File: config.mk
export PLATFORM = ihp-sg13g2
export DESIGN_NAME = minn_preamble_gen
export DESIGN_NICKNAME = d
export VERILOG_FILES = /design/src/rtl/minn_pkg.sv /design/src/rtl/minn_preamble_gen.sv
export SDC_FILE = /design/constraint.sdc
export NUM_CORES = 1
export LEC_CHECK = 0
export BUFFER_PORTS_ARGS = -buffer_cell sg13g2_buf_4
export CAP_MARGIN = 20
export CORE_UTILIZATION = 42
export CTS_CLUSTER_DIAMETER = 50
export DETAILED_ROUTE_END_ITERATION = 8
export GPL_TIMING_DRIVEN = 0
export SLEW_MARGIN = 20
export SYNTH_ARGS = -nofsm -noshare
export SYNTH_HDL_FRONTEND = slang
export SYNTH_SLANG_ARGS = --single-unit
File: constraint.sdc
create_clock -name clk -period 6.1 [get_ports clk]
set_input_delay 0.915 -clock clk [delete_from_list [all_inputs] [get_ports clk]]
set_output_delay 0.915 -clock clk [all_outputs]
set_load 0.005 [all_outputs]
File: src/rtl/minn_pkg.sv
`default_nettype none
// ============================================================================
// Package : minn_pkg
// Brief   : FSM/segment types and saturating negation for minn_preamble_gen.
// Rev     : 1.0
// ============================================================================
package minn_pkg;

    typedef enum logic [0:0] {
        IDLE = 1'b0,
        PLAY = 1'b1
    } state_t;

    typedef logic [1:0] seg_t;

    localparam int c_MAX_W = 64;

    // Operand is sign-extended to c_MAX_W. The caller truncates the result
    // back to `width` bits. Only the most negative value saturates.
    function automatic logic [c_MAX_W-1:0] sat_neg(input logic [c_MAX_W-1:0] x,
                                                   input int                 width);
        logic [c_MAX_W-1:0] min_val;
        min_val = {c_MAX_W{1'b1}} << (width - 1);
        if (x == min_val) begin
            sat_neg = ~min_val;
        end else begin
            sat_neg = -x;
        end
    endfunction

endpackage
`default_nettype wire

File: src/rtl/minn_preamble_gen.sv
`default_nettype none
// ============================================================================
// Module : minn_preamble_gen
// Brief  : Plays a Minn preamble (+A, +A, -A, -A) from a loadable A memory.
// Rev    : 1.0
// ============================================================================
module minn_preamble_gen
    import minn_pkg::*;
#(
    parameter int WIDTH       = 16,
    parameter int QUARTER_LEN = 16
) (
    input  logic                    clk,
    input  logic                    rst_n,
    input  logic                    load_valid,
    input  logic signed [WIDTH-1:0] load_i,
    input  logic signed [WIDTH-1:0] load_q,
    input  logic                    start,
    output logic                    out_valid,
    input  logic                    out_ready,
    output logic signed [WIDTH-1:0] out_i,
    output logic signed [WIDTH-1:0] out_q,
    output logic                    busy,
    output logic                    done
);

    localparam int                 c_IDX_W    = $clog2(QUARTER_LEN);
    localparam logic [c_IDX_W-1:0] c_LAST_IDX = c_IDX_W'(QUARTER_LEN - 1);

    generate
        if (QUARTER_LEN < 2) begin : g_bad_quarter_len
            $error("minn_preamble_gen: QUARTER_LEN must be >= 2");
        end
        if (WIDTH < 2 || WIDTH >= c_MAX_W) begin : g_bad_width
            $error("minn_preamble_gen: WIDTH must be in 2..63");
        end
    endgenerate

    (* ram_style = "distributed" *) logic [2*WIDTH-1:0] r_mem [QUARTER_LEN];

    state_t                    r_state;
    state_t                    w_state_next;
    logic [c_IDX_W-1:0]        r_load_ptr;
    logic                      r_loaded;
    logic [c_IDX_W-1:0]        r_idx;
    seg_t                      r_seg;
    logic                      r_out_valid;
    logic signed [WIDTH-1:0]   r_out_i;
    logic signed [WIDTH-1:0]   r_out_q;
    logic                      r_done;
    logic                      r_shadow_valid;
    logic [c_IDX_W-1:0]        r_shadow_addr;
    logic [2*WIDTH-1:0]        r_shadow_data;

    logic                      w_load_ok;
    logic                      w_start_ok;
    logic                      w_accept;
    logic                      w_last;
    logic [c_IDX_W-1:0]        w_rd_idx;
    seg_t                      w_rd_seg;
    logic [2*WIDTH-1:0]        w_rd_word;
    logic signed [WIDTH-1:0]   w_rd_i;
    logic signed [WIDTH-1:0]   w_rd_q;
    logic signed [WIDTH-1:0]   w_smp_i;
    logic signed [WIDTH-1:0]   w_smp_q;

    assign w_load_ok  = load_valid && (r_state == IDLE);
    assign w_start_ok = start && (r_state == IDLE) && r_loaded;
    assign w_accept   = r_out_valid && out_ready;
    assign w_last     = (r_seg == 2'd3) && (r_idx == c_LAST_IDX);

    // Index/segment of the sample to present after this edge.
    always_comb begin
        w_rd_idx = '0;
        w_rd_seg = '0;
        if (!w_start_ok) begin
            if (r_idx == c_LAST_IDX) begin
                w_rd_idx = '0;
                w_rd_seg = r_seg + 2'd1;
            end else begin
                w_rd_idx = r_idx + c_IDX_W'(1);
                w_rd_seg = r_seg;
            end
        end
    end

    // A write coinciding with start is shadowed so it cannot alter this preamble.
    assign w_rd_word = (r_shadow_valid && !w_start_ok && (r_shadow_addr == w_rd_idx))
                       ? r_shadow_data : r_mem[w_rd_idx];
    assign w_rd_i    = w_rd_word[2*WIDTH-1:WIDTH];
    assign w_rd_q    = w_rd_word[WIDTH-1:0];

    assign w_smp_i = w_rd_seg[1]
        ? WIDTH'(sat_neg({{(c_MAX_W-WIDTH){w_rd_i[WIDTH-1]}}, w_rd_i}, WIDTH)) : w_rd_i;
    assign w_smp_q = w_rd_seg[1]
        ? WIDTH'(sat_neg({{(c_MAX_W-WIDTH){w_rd_q[WIDTH-1]}}, w_rd_q}, WIDTH)) : w_rd_q;

    always_ff @(posedge clk) begin
        if (!rst_n) begin
            r_state <= IDLE;
        end else begin
            r_state <= w_state_next;
        end
    end

    always_comb begin
        w_state_next = r_state;
        case (r_state)
            IDLE:    if (w_start_ok)          w_state_next = PLAY;
            PLAY:    if (w_accept && w_last)  w_state_next = IDLE;
            default:                          w_state_next = IDLE;
        endcase
    end

    always_comb begin
        busy = (r_state == PLAY);
    end

    always_ff @(posedge clk) begin
        if (rst_n && w_load_ok) begin
            r_mem[r_load_ptr] <= {load_i, load_q};
        end
    end

    always_ff @(posedge clk) begin
        if (!rst_n) begin
            r_load_ptr     <= '0;
            r_loaded       <= 1'b0;
            r_idx          <= '0;
            r_seg          <= '0;
            r_out_valid    <= 1'b0;
            r_out_i        <= '0;
            r_out_q        <= '0;
            r_done         <= 1'b0;
            r_shadow_valid <= 1'b0;
        end else begin
            r_done <= 1'b0;
            if (w_load_ok) begin
                r_load_ptr <= (r_load_ptr == c_LAST_IDX) ? '0 : r_load_ptr + c_IDX_W'(1);
                if (r_load_ptr == c_LAST_IDX) begin
                    r_loaded <= 1'b1;
                end
            end
            if (w_start_ok) begin
                r_shadow_valid <= w_load_ok;
                r_shadow_addr  <= r_load_ptr;
                r_shadow_data  <= r_mem[r_load_ptr];
            end
            if (w_start_ok || (w_accept && !w_last)) begin
                r_idx       <= w_rd_idx;
                r_seg       <= w_rd_seg;
                r_out_valid <= 1'b1;
                r_out_i     <= w_smp_i;
                r_out_q     <= w_smp_q;
            end else if (w_accept && w_last) begin
                r_idx       <= '0;
                r_seg       <= '0;
                r_out_valid <= 1'b0;
                r_done      <= 1'b1;
            end
        end
    end

    assign out_valid = r_out_valid;
    assign out_i     = r_out_i;
    assign out_q     = r_out_q;
    assign done      = r_done;

endmodule
`default_nettype wire

# Word level (Yosys, flattened, before mapping)
# Memories as Yosys holds them, arrays and structs flattened. A register that Yosys moved wholly into a read port is not among the register bits.
# Index checks and enable logic that the tools add are counted.
[word_totals] ff_bits=51 ramBits=512 inputBits=37 elab_cells=67 mem_count=1
[memory_table] memory="r_mem" words=16 width=32 read_ports=2 rd_ports_with_merged_regs=1 write_ports=1 line_no="minn_preamble_gen.sv:39" text="(* ram_style = \"distributed\" *) logic [2*WIDTH-1:0] r_mem [QUARTER_LEN];"
[op_classes] addsub=5 eq_ne=7 muxes=22 n_bitwise=2 reduce_logical=18
[op_table] operator="64-bit equality test, second input constant" count=2
[op_table] operator="16-bit two-way mux" count=4
[op_table] operator="32-bit two-way mux" count=1
[op_table] operator="16-bit negator" count=2
[op_table] operator="4-bit two-way mux" count=5
[op_table] operator="1-bit logical AND" count=10
[op_table] operator="4-bit by 1-bit adder with 4-bit output, second input constant" count=2
[op_table] operator="4-bit equality test, second input constant" count=2
[op_table] operator="2-bit two-way mux" count=4
[op_table] operator="1-bit two-way mux" count=7
[op_table] operator="2-bit AND reduction" count=3
[op_table] operator="4-bit equality test" count=1
[op_table] operator="3-bit != test, second input constant" count=1
[op_table] operator="2-bit by 1-bit adder with 2-bit output, second input constant" count=1
[op_table] operator="2-bit equality test, second input constant" count=1
[op_table] operator="1-bit logical NOT" count=2
[op_table] operator="1-bit inverter" count=2
[op_table] operator="1-bit one-hot mux with 2 select lines" count=1
[op_table] operator="2-bit nonzero test" count=1
[op_table] operator="2-bit OR reduction" count=1
[op_table] operator="1-bit logical OR" count=1

# Depth between registers and ports, before layout
# Gate-level depths: netlist (run 1).
[depth] depth_word=10 depth_mapped=20 depth_no_buf=11

# Worst setup path after synthesis (run 1)
# OpenSTA, ideal clock, no wires.
[synth_timing] kind="input port to flip-flop" start="in start" end="reg r_out_i[4] (netlist: out_i[4])" setup_time_ns=0.122 arrival_ns=2.709 required_time_ns=5.978 path_slack_ns=3.269 path_stages=17 path_cell_list="nor2b_1 -> buf_2 -> and2_1 -> buf_2 -> nor2_1 -> buf_4 -> mux2_1 -> a221oi_1 -> a21o_1 -> nand4_1 -> buf_2 -> nand3b_1 -> buf_2 -> nor4_2 -> a21oi_2 -> buf_4 -> a21oi_2"
[synth_via] elab_chain_len=9 elab_cells_between_ends=15 cone_classes="add/sub (1); eq/ne (2); mux (5); reduce/logical (6); memory (1)"
[synth_lines] item="start: declaration" line_no="minn_preamble_gen.sv:18" text="input logic start,"
[synth_lines] item="1-bit logical AND * (2 in series)" line_no="minn_preamble_gen.sv:68" text="assign w_start_ok = start && (r_state == IDLE) && r_loaded;"
[synth_lines] item="branches (longest 7 deep; another with memory 16 x 32 bit)"
[synth_lines] item="end signal: assignment" line_no="minn_preamble_gen.sv:153" text="r_out_i <= w_smp_i;"
[synth_lines] item="end: declaration" line_no="minn_preamble_gen.sv:48" text="logic signed [WIDTH-1:0] r_out_i;"
# Every way passes the cells marked *.
# A chain may end at the register's enable or synchronous reset.

# Worst setup path in the final report (run 1)
[layout_timing] start="in start" end="reg r_out_i[9] (netlist: out_i[9])"
# The elaborated chain is that of the path after synthesis.

==> results of run 1 <==
cells by family (layout without fill, tap and decap cells):
| logic type | Yosys count | count (layout) |
|---|---|---|
| mux | 800 | 800 |
| simple gates | 483 | 483 |
| buf+inv | 369 | 839 |
| other cells | 1 | 595 |
| xor+xnor | 40 | 40 |
| flops | 595 | 595 |
| compound gates | 407 | 407 |
synthesized netlist by cell type:
master,n,area (µm²)
a21o_1,23,292
a21oi_1,106,962
a21oi_2,13,189
a221oi_1,56,813
a22oi_1,47,510
and2_1,46,417
and3_1,5,63.5
and4_1,3,43.5
buf_1,220,1600
buf_16,1,45.4
buf_2,40,363
buf_4,49,711
buf_8,17,401
dfrbpq_1,595,29100
inv_1,39,212
inv_2,2,14.5
inv_4,1,10.9
mux2_1,609,11000
mux4_1,191,7280
nand2_1,133,965
nand2_2,2,21.8
nand2b_1,55,499
nand3_1,41,372
nand3b_1,7,88.9
nand4_1,21,229
nor2_1,84,610
nor2_2,1,10.9
nor2b_1,17,154
nor3_1,24,218
nor3_2,1,16.3
nor4_1,12,131
nor4_2,4,87.1
o21ai_1,162,1470
or2_1,10,90.7
or3_1,8,102
or4_1,9,131
tiehi,1,7.26
xnor2_1,21,305
xor2_1,19,276
sequential cells by signal (all words and copies together) (netlist names):
register	cells
r_shadow_addr	4
out_i	16
r_seg	2
r_idx	4
r_load_ptr	4
out_q	16
done	1
r_shadow_valid	1
out_valid	1
busy	1
r_mem	512
r_shadow_data	32
r_loaded	1
where the power goes:
part,internal (µW),switching (µW)
Sequential,5680,174
Clock,3350,1510
Combinational,603,522
Total,9640,2200
critical path, delay by kind of cell:
family	cells	cell delay (ps)
AOI/OAI and AO/OA	4	450
buffers and inverters	14	2950
muxes	1	250
and+or+nand+nor	5	880
how the worst max path moves through the flow:
| stage | endpoint | depth (start not counted) | slack, ps | from |
|---|---|---|---|---|
| after CTS | out_i[11] | 24 | 1010 | start |
| after global placement | out_i[12] | 17 | 2000 | start |
| after global routing | out_i[12] | 25 | 750 | r_loaded |
| after detailed placement | out_i[9] | 24 | 580 | start |
| after floorplan | out_i[4] | 17 | 3270 | start |
| final | out_i[9] | 24 | 880 | start |
cell type report:
| class | count | share of cell area |
|---|---|---|
| sequential | 595 | 0.398 |
| clock buffer | 145 | 0.0863 |
| clock inverter | 57 | 0.00585 |
| inverter | 42 | 0.00325 |
| tie | 595 | 0.0590 |
| timing repair buffer | 268 | 0.0303 |
| multi-input combinational | 1730 | 0.374 |
| buffer | 327 | 0.0426 |
per-stage QoR:
step                      total power [µW]  setup slack [ps]  hold slack (ps)   util
after global placement                6950              2000              292  0.459
final                                11800               885              307  0.518
after CTS                            11800              1010              305  0.518
after global routing                 12100               750              320  0.518
after floorplan                       6650              3270              280      -
after detailed placement              6980               577              297  0.471
layer usage:
metal / vias to the layer above / global-route usage
Metal5: - / 0.00434
Metal4: 153 / 0.0248
Metal3: 1680 / 0.244
Metal2: 12900 / 0.315
Metal1: 12000 / -
cell usage in the layout, fill, tap and decap left out, drive strengths merged, types with 41 or more instances in the layout:
cell    netlist  final
a21oi       119    119
a221oi       56     56
a22oi        47     47
and2         46     46
buf         327    740
dfrbpq      595    595
inv          42     99
mux2        609    609
mux4        191    191
nand2       135    135
nand2b       55     55
nand3        41     41
nor2         85     85
o21ai       162    162
tiehi         1    595
==> results by group, run 1 <==
Outcome
  • Status: complete, but fails checks
  • Failing checks: fanout limit

Routing
  • Antenna-violating nets left: 0
  • Highest metal used: Metal5
  • Metal2 Wirelength: 83.0 mm
  • WL final: 195 mm
  • Metal3 wire len: 89.8 mm
  • Total number of vias: ~27k
  • Via density: slightly above 7
  • Starting DRT DRC Count: just under 3k
  • # DRC: 0
  • Routed wire per std cell: ~52 µm
  • Routed wl Metal4: roughly 19 mm
  • DRT Pass-1 Iters: 5

Timing
  • Post-route setup TNS: 0 ps
  • Clk_skew: 12.3 ps
  • Final Hold Fails: 0
  • Final Cycle Share: 0.855
  • Fmax: 192 MHz
  • Fin crit period: around 5200 ps
  • Max-fanout violation count: 1
  • Relative slew slack: 0.706
  • Pins Over Slew Limit: 0
  • Tightest Pin Transition: 737 ps
  • Final setup fails: 0
  • RSZ-0062 raised after global routing: no

Clock network
  • H-tree levels: 4
  • Worst-path clk slew: 30 ps
  • CTS sink cnt: 595
  • CTS resizes: 0
  • CTS tree: done
  • CTS root buffer: buf_16
  • Post-CTS Setup Inserts: 0
  • Clock Path Buffers: 3
  • Worst-Skew Late Latency: 360 ps
  • Total CTS buffers: 118
  • CTS Hold Buffers Added: 0

Placed design
  • Detailed Place HPWL: 149 mm
  • Port bufs: 38
  • GP Congestion: 0.556
  • Placed cells: 3557
  • Placed instance area: 66400 µm²

Logic synthesis
  • Multiplexer area fraction after synthesis: 0.306
  • Number of synthesized register bits: a little under 600
  • Sequential area share after synthesis: 0.487
  • Simple-gate share of the synthesized area: 0.0709
  • Post-Syn Area per Cell: 22.2 µm²
  • Post-synthesis xor/xnor area fraction: 0.00969
  • Synthesized area: 59900 µm²
  • Synth unique cells: 39
  • Largest family of logic cells by synthesized area: multiplexers
  • Cells after Synth: about 2.7k
  • Compound-gate portion of the synthesized area: 0.0707
  • Synthesis Warnings: 1

Critical path
  • CP most frequent cell: buf_1
  • Arrival time at the worst endpoint: between 5000 and 6000 ps
  • Endpoint class of the critical path: flip-flop
  • Max stage delay on crit path: 520 ps
  • Worst reg2reg startpoint: r_loaded
  • Reg-to-reg endpoint: out_i[9]
  • CP max FO: 8
  • WP data required: about 6300 ps
  • R2r setup slk: ~970 ps
  • Cells on worst reg2reg path: 25
  • Slowest CP cell: buf_1
  • Critical Path Start Type: input pin
  • Crit path cell chain: buf_4, nand3b_1, buf_2, buf_8, buf_1, buf_8, buf_1, and4_1, buf_4, buf_1, buf_4, buf_1, buf_4, buf_1, mux4_1, a21oi_1, nand2_1, o21ai_1, nand4_1, nor4_2, a21oi_2, buf_4, buf_1, a21oi_2
  • Critical path class: input pin to flip-flop

Finish
  • Sequential Area: about 30000 µm²
  • Ant. Diodes: 0
  • Design area: between 70000 and 80000 µm²
  • Finished Layout Cells: approximately 3.8k
  • Multi-input gate area: 27400 µm²
  • Fillcell total: 7489
  • Nets: roughly 3.7k
  • Share of layout cells above drive strength 1: 0.0934
  • Area growth syn-to-layout: 22.2%

Floorplanning
  • Initial Util: 0.424
  • Core area: 141000 µm²
  • Horiz. Die Dim: 413 µm
  • TAP cells: 0
  • Die Y-Extent: about 410 µm
  • I/O pin cnt: 72
  • Die footprint: 170000 µm²
  • # rows: between 90 and 100

Run
  • Max cap viols: 0

GRT
  • GR Overflow Total: 0
  • Vias in the first global route: 25.8k
  • Initial antenna violation count: 1
  • Largest net degree at the start of global routing: 17
  • First-pass GRT wire length: 259 mm
  • GRT Total Usage: 0.145

Min path
  • Hold path depth: 2
  • Worst Hold Path EP: r_shadow_data[10]
  • Startpoint of the worst hold path: r_shadow_data[10]
  • Worst hold path class: flip-flop to flip-flop

Power
  • Peak VDD IR: 2290 µV
  • Power Density: 162 nW/µm²
  • Leakage power: 4.75 µW
No activity file was read; power rests on OpenSTA's default activity.
==> run 2: changes to the inputs <==
- clock period: 6.1 -> 4.89 ns (I/O delays scaled with it)
==> run 2 against run 1 <==
Effect of this change:
- global-route usage stayed put
- highest routed layer unchanged
- the flow still finishes with violations (fanout limit)
- sequential power is 25% higher
- design area is essentially flat
- clock power grew 25%
- critical endpoint unchanged
==> results by group, run 2 (synthesis results as in run 1) <==
Finish
  • Max reg flops: 512 (unchanged)
  • Most frequent cells in the layout: 609 x mux2_1, 595 x dfrbpq_1, 595 x tiehi
  • Area growth syn-to-layout: 22.2% (about the same)
  • Biggest register: r_mem
  • Share of layout cells above drive strength 1: 0.0965 (+0.00317)
  • Fillcell total: 7484 (-0.067%)
  • Nets: 3715 (+0.027%)
  • Most common cell after layout, fill and taps aside: mux2_1
  • Largest regs: r_mem: 512 flops, r_shadow_data: 32 flops
  • Ant. Diodes: 0 (unchanged)

GRT
  • GRT Total Usage: 0.145 (unchanged)
  • Initial antenna violation count: 1 (unchanged)
  • First-pass GRT wire length: 259 mm (about the same)
  • Vias in the first global route: 25.8k (-0.023%)
  • Largest net degree at the start of global routing: 17 (unchanged)
  • GR Overflow Total: 0 (unchanged)

Min path
  • Worst hold path class: flip-flop to flip-flop

Power
  • Cell-internal power: 12000 µW (+25%)
  • Peak VDD IR: 2850 µV (+25%)
  • Sw frac: 0.186 (about the same)
  • Power Density: 202 nW/µm² (+25%)
  • Leakage power: 4.75 µW (about the same)
  • Flop pwr share: 0.495 (about the same)
  • Psw: 2750 µW (+25%)
  • Power share of the combinational group: 0.095 (about the same)
  • Clock share of power: 0.410 (about the same)
  • Power Total: 14800 µW (+25%)

Floorplanning
  • I/O pin cnt: 72 (unchanged)
  • Horiz. Die Dim: 413 µm (unchanged)
  • TAP cells: 0 (unchanged)
  • # rows: 99 (unchanged)
  • Die footprint: 170000 µm² (unchanged)
  • Core area: 141000 µm² (unchanged)
  • Die Y-Extent: 413 µm (unchanged)
  • Initial Util: 0.424 (unchanged)

Routing
  • Total number of vias: 26.7k (-0.075%)
  • # DRC: 0 (unchanged)
  • Antenna-violating nets left: 0 (unchanged)
  • Via density: 7.11 (-0.10%)
  • WL final: 195 mm (about the same)
  • Routed wire per std cell: 51.8 µm (about the same)
  • Starting DRT DRC Count: 2822 (-2.5%)
  • DRT Pass-1 Iters: 5 (unchanged)

Clock network
  • Worst-path clk slew: 20 ps (about the same)
  • Total CTS buffers: 118 (unchanged)
  • CTS root buffer: buf_16
  • Worst-Skew Late Latency: 360 ps (about the same)
  • Clock Path Buffers: 3 (unchanged)
  • CTS tree: done
  • H-tree levels: 4 (unchanged)
  • CTS sink cnt: 595 (unchanged)

Timing
  • Post-route setup TNS: 0 ps (unchanged)
  • Tightest Pin Transition: 760 ps (+22.7 ps)
  • Max-fanout violation count: 1 (unchanged)
  • Final Cycle Share: 0.953
  • RSZ-0062 raised after global routing: no
  • Final Hold Fails: 0 (unchanged)
  • Relative slew slack: 0.697 (-0.00906)
  • Pins Over Slew Limit: 0 (unchanged)
  • Clk_skew: 14.2 ps (+1.89 ps)
  • Fmax: 215 MHz
  • Fin crit period: roughly 4700 ps
  • Final setup fails: 0 (unchanged)

Run
  • Max cap viols: 0 (unchanged)

Critical path
  • CP max FO: 8 (unchanged)
  • Endpoint class of the critical path: flip-flop
  • WP data required: 5120 ps (-1210 ps)
  • Critical Path Start Type: flip-flop
  • Arrival time at the worst endpoint: 4890 ps (-560 ps)
  • Critical path class: flip-flop to flip-flop

Outcome
  • Status: complete, but fails checks
  • Failing checks: fanout limit

Placed design
  • Detailed Place HPWL: 149 mm (unchanged)
  • GP Congestion: 0.556 (unchanged)
  • Port bufs: 38 (unchanged)
==> run 2: changes by cell type in the layout (fill, tap and decap cells not counted), sizes merged <==
cell | before | now
buf | 740 | 741
==> run 2: final cells by class <==
type / count / area (µm²) / area share
Buffer: 327 / 3120 / 0.0426
Clock buffer: 145 / 6320 / 0.0863
Clock inverter: 57 / 428 / 0.00585
Inverter: 42 / 238 / 0.00325
Multi-Input combinational cell: 1730 / 27400 / 0.374
Sequential cell: 595 / 29100 / 0.398
Tie cell: 595 / 4320 / 0.0590
Timing Repair Buffer: 269 / 2250 / 0.0307
==> run 2: final timing paths <==
path                            cells after the start  slack, ps        startpoint                to
worst max-delay path                               24        230          r_idx[0]          out_i[9]
worst min-delay path                                2        310  r_shadow_data[5]  r_shadow_data[5]
worst max register to register                     24        230          r_idx[0]          out_i[9]
worst min register to register                      2        310  r_shadow_data[5]  r_shadow_data[5]
==> run 2: what timing repair did <==
action                                  in CTS  in global routing
resized for setup                            4                  8
hold buffers                                 0                  0
setup buffers                                0                  1
endpoints found under the setup margin      17                 21
gates cloned                                 0                  0
==> run 2: stage by stage <==
step / cell area [µm²] / hold WS [ps] / worst slack [ps] / std cells / utilization
after CTS: 73200 / 305 / 6.90 / 3759 / 0.518
after detailed placement: 66400 / 297 / -452 / 3557 / 0.471
after global routing: 73200 / 320 / 5.41 / 3760 / 0.519
after global placement: 64800 / 292 / 974 / 3327 / 0.459
final: 73200 / 306 / 231 / 3760 / 0.519
after floorplan: 64200 / 280 / 2240 / 3289 / -
==> run 2: power by group through the flow <==
stage | Sequential [µW] | Combinational, µW | Clock, µW
4_1_cts | 7290 | 1380 | 6030
3_5_place_dp | 7340 | 1370 | 0
2_1_floorplan | 7260 | 1040 | 0
3_3_place_gp | 7340 | 1340 | 0
6_report | 7310 | 1400 | 6060
5_1_grt | 7330 | 1490 | 6240
==> run 2: layer usage <==
layer | GRT usage | wire (µm)
Metal4 | 0.0248 | 19300
Metal5 | 0.00434 | 2520
Metal2 | 0.315 | 82900
Metal3 | 0.244 | 90000
==> run 2: worst max-delay path, cell delays in order (launching register included) <==
cell and delay (ps):
dfrbpq_1 180, buf_8 90, buf_16 70, buf_1 170, inv_2 70, buf_4 110, buf_1 190, and2_1 140
buf_4 110, buf_1 270, buf_4 210, buf_2 250, buf_2 200, buf_1 310, buf_4 270, buf_2 290
mux4_1 200, a221oi_1 180, a21oi_1 80, mux2_1 240, nor4_2 280, a21oi_2 190, buf_4 140, buf_1 190
a21oi_2 90
==> run 3: changes to the inputs <==
- CORE_UTILIZATION: 42 -> 30
==> run 3 against run 2 <==
Effect of this change:
- the flow still finishes with violations (fanout limit)
- clock power up 3.6%
- clock-buffer cell count increased by 9
- register-to-register slack worse by 60 ps
- design area is 0.32% higher
- routed wire length increased by 0.62%
- critical path type unchanged
- sequential power about the same
==> results by group, run 3 (synthesis results as in run 1) <==
Timing
  • RSZ-0062 raised after global routing: no
  • Max-fanout violation count: 1 (unchanged)
  • Final Cycle Share: 0.965 (+0.0119)
  • Pins Over Slew Limit: 0 (unchanged)
  • Final setup fails: 0 (unchanged)
  • Clk_skew: 8.91 ps (-5.31 ps)
  • Final worst slack: 173 ps (-58.1 ps)
  • Tightest Pin Transition: 732 ps (-27.9 ps)
  • Relative slew slack: 0.708 (+0.0111)
  • Fin crit period: 4720 ps (+58.1 ps)
  • Fmax: 212 MHz (-1.2%)
  • Final Hold Fails: 0 (unchanged)

Routing
  • DRT Pass-1 Iters: 6 (+1)
  • Total number of vias: 26.5k (-1.0%)
  • Antenna-violating nets left: 0 (unchanged)
  • # DRC: 0 (unchanged)
  • Routed wire per std cell: 52.1 µm (+0.57%)
  • Via density: 7.04 (-1.1%)
  • Starting DRT DRC Count: 2354 (-17%)
  • WL final: 196 mm (+0.62%)

Placed design
  • Placed cells: 3557 (unchanged)
  • Detailed Place HPWL: 152 mm (+1.7%)
  • Setup WS pre-CTS: -259 ps (+193 ps)
  • Port bufs: 38 (unchanged)
  • GP Congestion: 0.530 (-4.7%)

Clock network
  • H-tree levels: 4 (unchanged)
  • CTS tree: done
  • Worst-Skew Late Latency: 360 ps (about the same)
  • CTS sink cnt: 595 (unchanged)
  • CTS root buffer: buf_16
  • Worst-path clk slew: 20 ps (about the same)
  • Total CTS buffers: 120 (+1.7%)
  • Clock Path Buffers: 3 (unchanged)

Finish
  • Largest regs: r_mem: 512 flops, r_shadow_data: 32 flops
  • Fillcell total: 12.0k (+60%)
  • Area growth syn-to-layout: 22.6%
  • Most frequent cells in the layout: 609 x mux2_1, 595 x dfrbpq_1, 595 x tiehi
  • Biggest register: r_mem
  • Finished Layout Cells: 3762 (+0.053%)
  • Max reg flops: 512 (unchanged)
  • Ant. Diodes: 0 (unchanged)
  • Share of layout cells above drive strength 1: 0.0970 (+0.000480)
  • Nets: 3717 (+0.054%)
  • Most common cell after layout, fill and taps aside: mux2_1

Critical path
  • Endpoint class of the critical path: flip-flop
  • Arrival time at the worst endpoint: 4950 ps (+60 ps)
  • Worst reg2reg startpoint: r_loaded
  • Critical Path Start Type: flip-flop
  • R2r setup slk: 170 ps (-60 ps)
  • Reg-to-reg endpoint: out_q[5]
  • CP max FO: 8 (unchanged)
  • WP data required: 5130 ps (about the same)
  • Critical path class: flip-flop to flip-flop
  • Cells on worst reg2reg path: 24 (unchanged)

Outcome
  • Status: complete, but fails checks
  • Failing checks: fanout limit

Floorplanning
  • Core area: 197000 µm² (+40%)
  • Die footprint: 232000 µm² (+36%)
  • Die Y-Extent: 482 µm (+17%)
  • # rows: 117 (+18%)
  • TAP cells: 0 (unchanged)
  • Initial Util: 0.303 (-0.121)
  • Horiz. Die Dim: 482 µm (+17%)
  • I/O pin cnt: 72 (unchanged)

Min path
  • Startpoint of the worst hold path: r_shadow_data[10]
  • Worst Hold Path EP: r_shadow_data[10]
  • Hold path depth: 2 (unchanged)
  • Worst hold path class: flip-flop to flip-flop

Power
  • Power Density: 204 nW/µm² (+1.3%)
  • Leakage power: 8.23 µW (+73%)
  • Peak VDD IR: 3240 µV (+13%)

GRT
  • GRT Total Usage: 0.107 (-0.0378)
  • GR Overflow Total: 0 (unchanged)
  • First-pass GRT wire length: 261 mm (+0.84%)
  • Vias in the first global route: 26.2k (+1.3%)
  • Largest net degree at the start of global routing: 17 (unchanged)
  • Initial antenna violation count: 2 (+1)

Run
  • Max cap viols: 0 (unchanged)
==> run 3: worst max-delay path, cell delays in order, from the launching register on <==
cell and delay (ps):
dfrbpq_1 180, buf_8 80, buf_1 240, nand3b_1 110
buf_2 120, buf_8 80, buf_8 60, buf_1 210
and4_1 210, buf_4 130, buf_1 390, buf_4 270
buf_2 280, buf_1 260, buf_1 470, mux4_1 250
a22oi_1 120, a21oi_1 100, mux2_1 300, nand3b_1 160
nor4_2 120, nor2_2 100, buf_4 90, buf_1 140
a21oi_1 90
==> run 3: metal layers <==
layer | wire, µm | part of all wire | track usage
Metal5 | 4050 | 0.021 | 0.00733
Metal4 | 18400 | 0.094 | 0.0202
Metal3 | 92200 | 0.47 | 0.183
Metal2 | 81300 | 0.42 | 0.222
==> run 3: power breakdown <==
group	internal [µW]	switching, µW
Clock	4360	1910
Combinational	754	670
Sequential	7090	218
==> run 3: layout make-up <==
| cell class | count | area, µm² | share of cell area |
|---|---|---|---|
| clock buffers | 154 | 6620 | 0.0901 |
| repair buffers | 269 | 2250 | 0.0306 |
| flip-flops and latches | 595 | 29100 | 0.397 |
| inverters | 42 | 238 | 0.00324 |
| clock inverters | 50 | 359 | 0.00489 |
| plain buffers | 327 | 3120 | 0.0424 |
| multi-input cells | 1730 | 27400 | 0.373 |
| tie cells | 595 | 4320 | 0.0588 |
==> run 3: how the worst max path moves through the flow <==
| stage | start | endpoint | slack (ps) | cells after the start |
|---|---|---|---|---|
| floorplan | start | out_i[4] | 2240 | 17 |
| global placement | start | out_i[12] | 950 | 17 |
| detailed placement | start | out_i[10] | -260 | 21 |
| CTS | r_idx[0] | out_i[10] | 20 | 24 |
| global route | r_loaded | out_i[10] | 30 | 24 |
| finish | r_loaded | out_q[5] | 170 | 24 |
==> run 3: metrics by stage <==
stage	instance area, µm²	utilization	hold slack, ps	power [µW]	setup TNS [ps]
finish	73400	0.372	305	15000	0
global route	73400	0.372	314	15300	0
CTS	73400	0.372	306	14900	0
detailed placement	66400	0.337	297	8730	-2810
global placement	64800	0.328	294	8690	0
floorplan	64200	-	280	8300	0
==> run 3: what timing repair did <==
action                                  CTS  global route
setup buffers                             0             1
endpoints found under the setup margin    8            19
hold buffers                              0             0
gates resized for setup                   3             6
hold endpoints to repair                  0             0
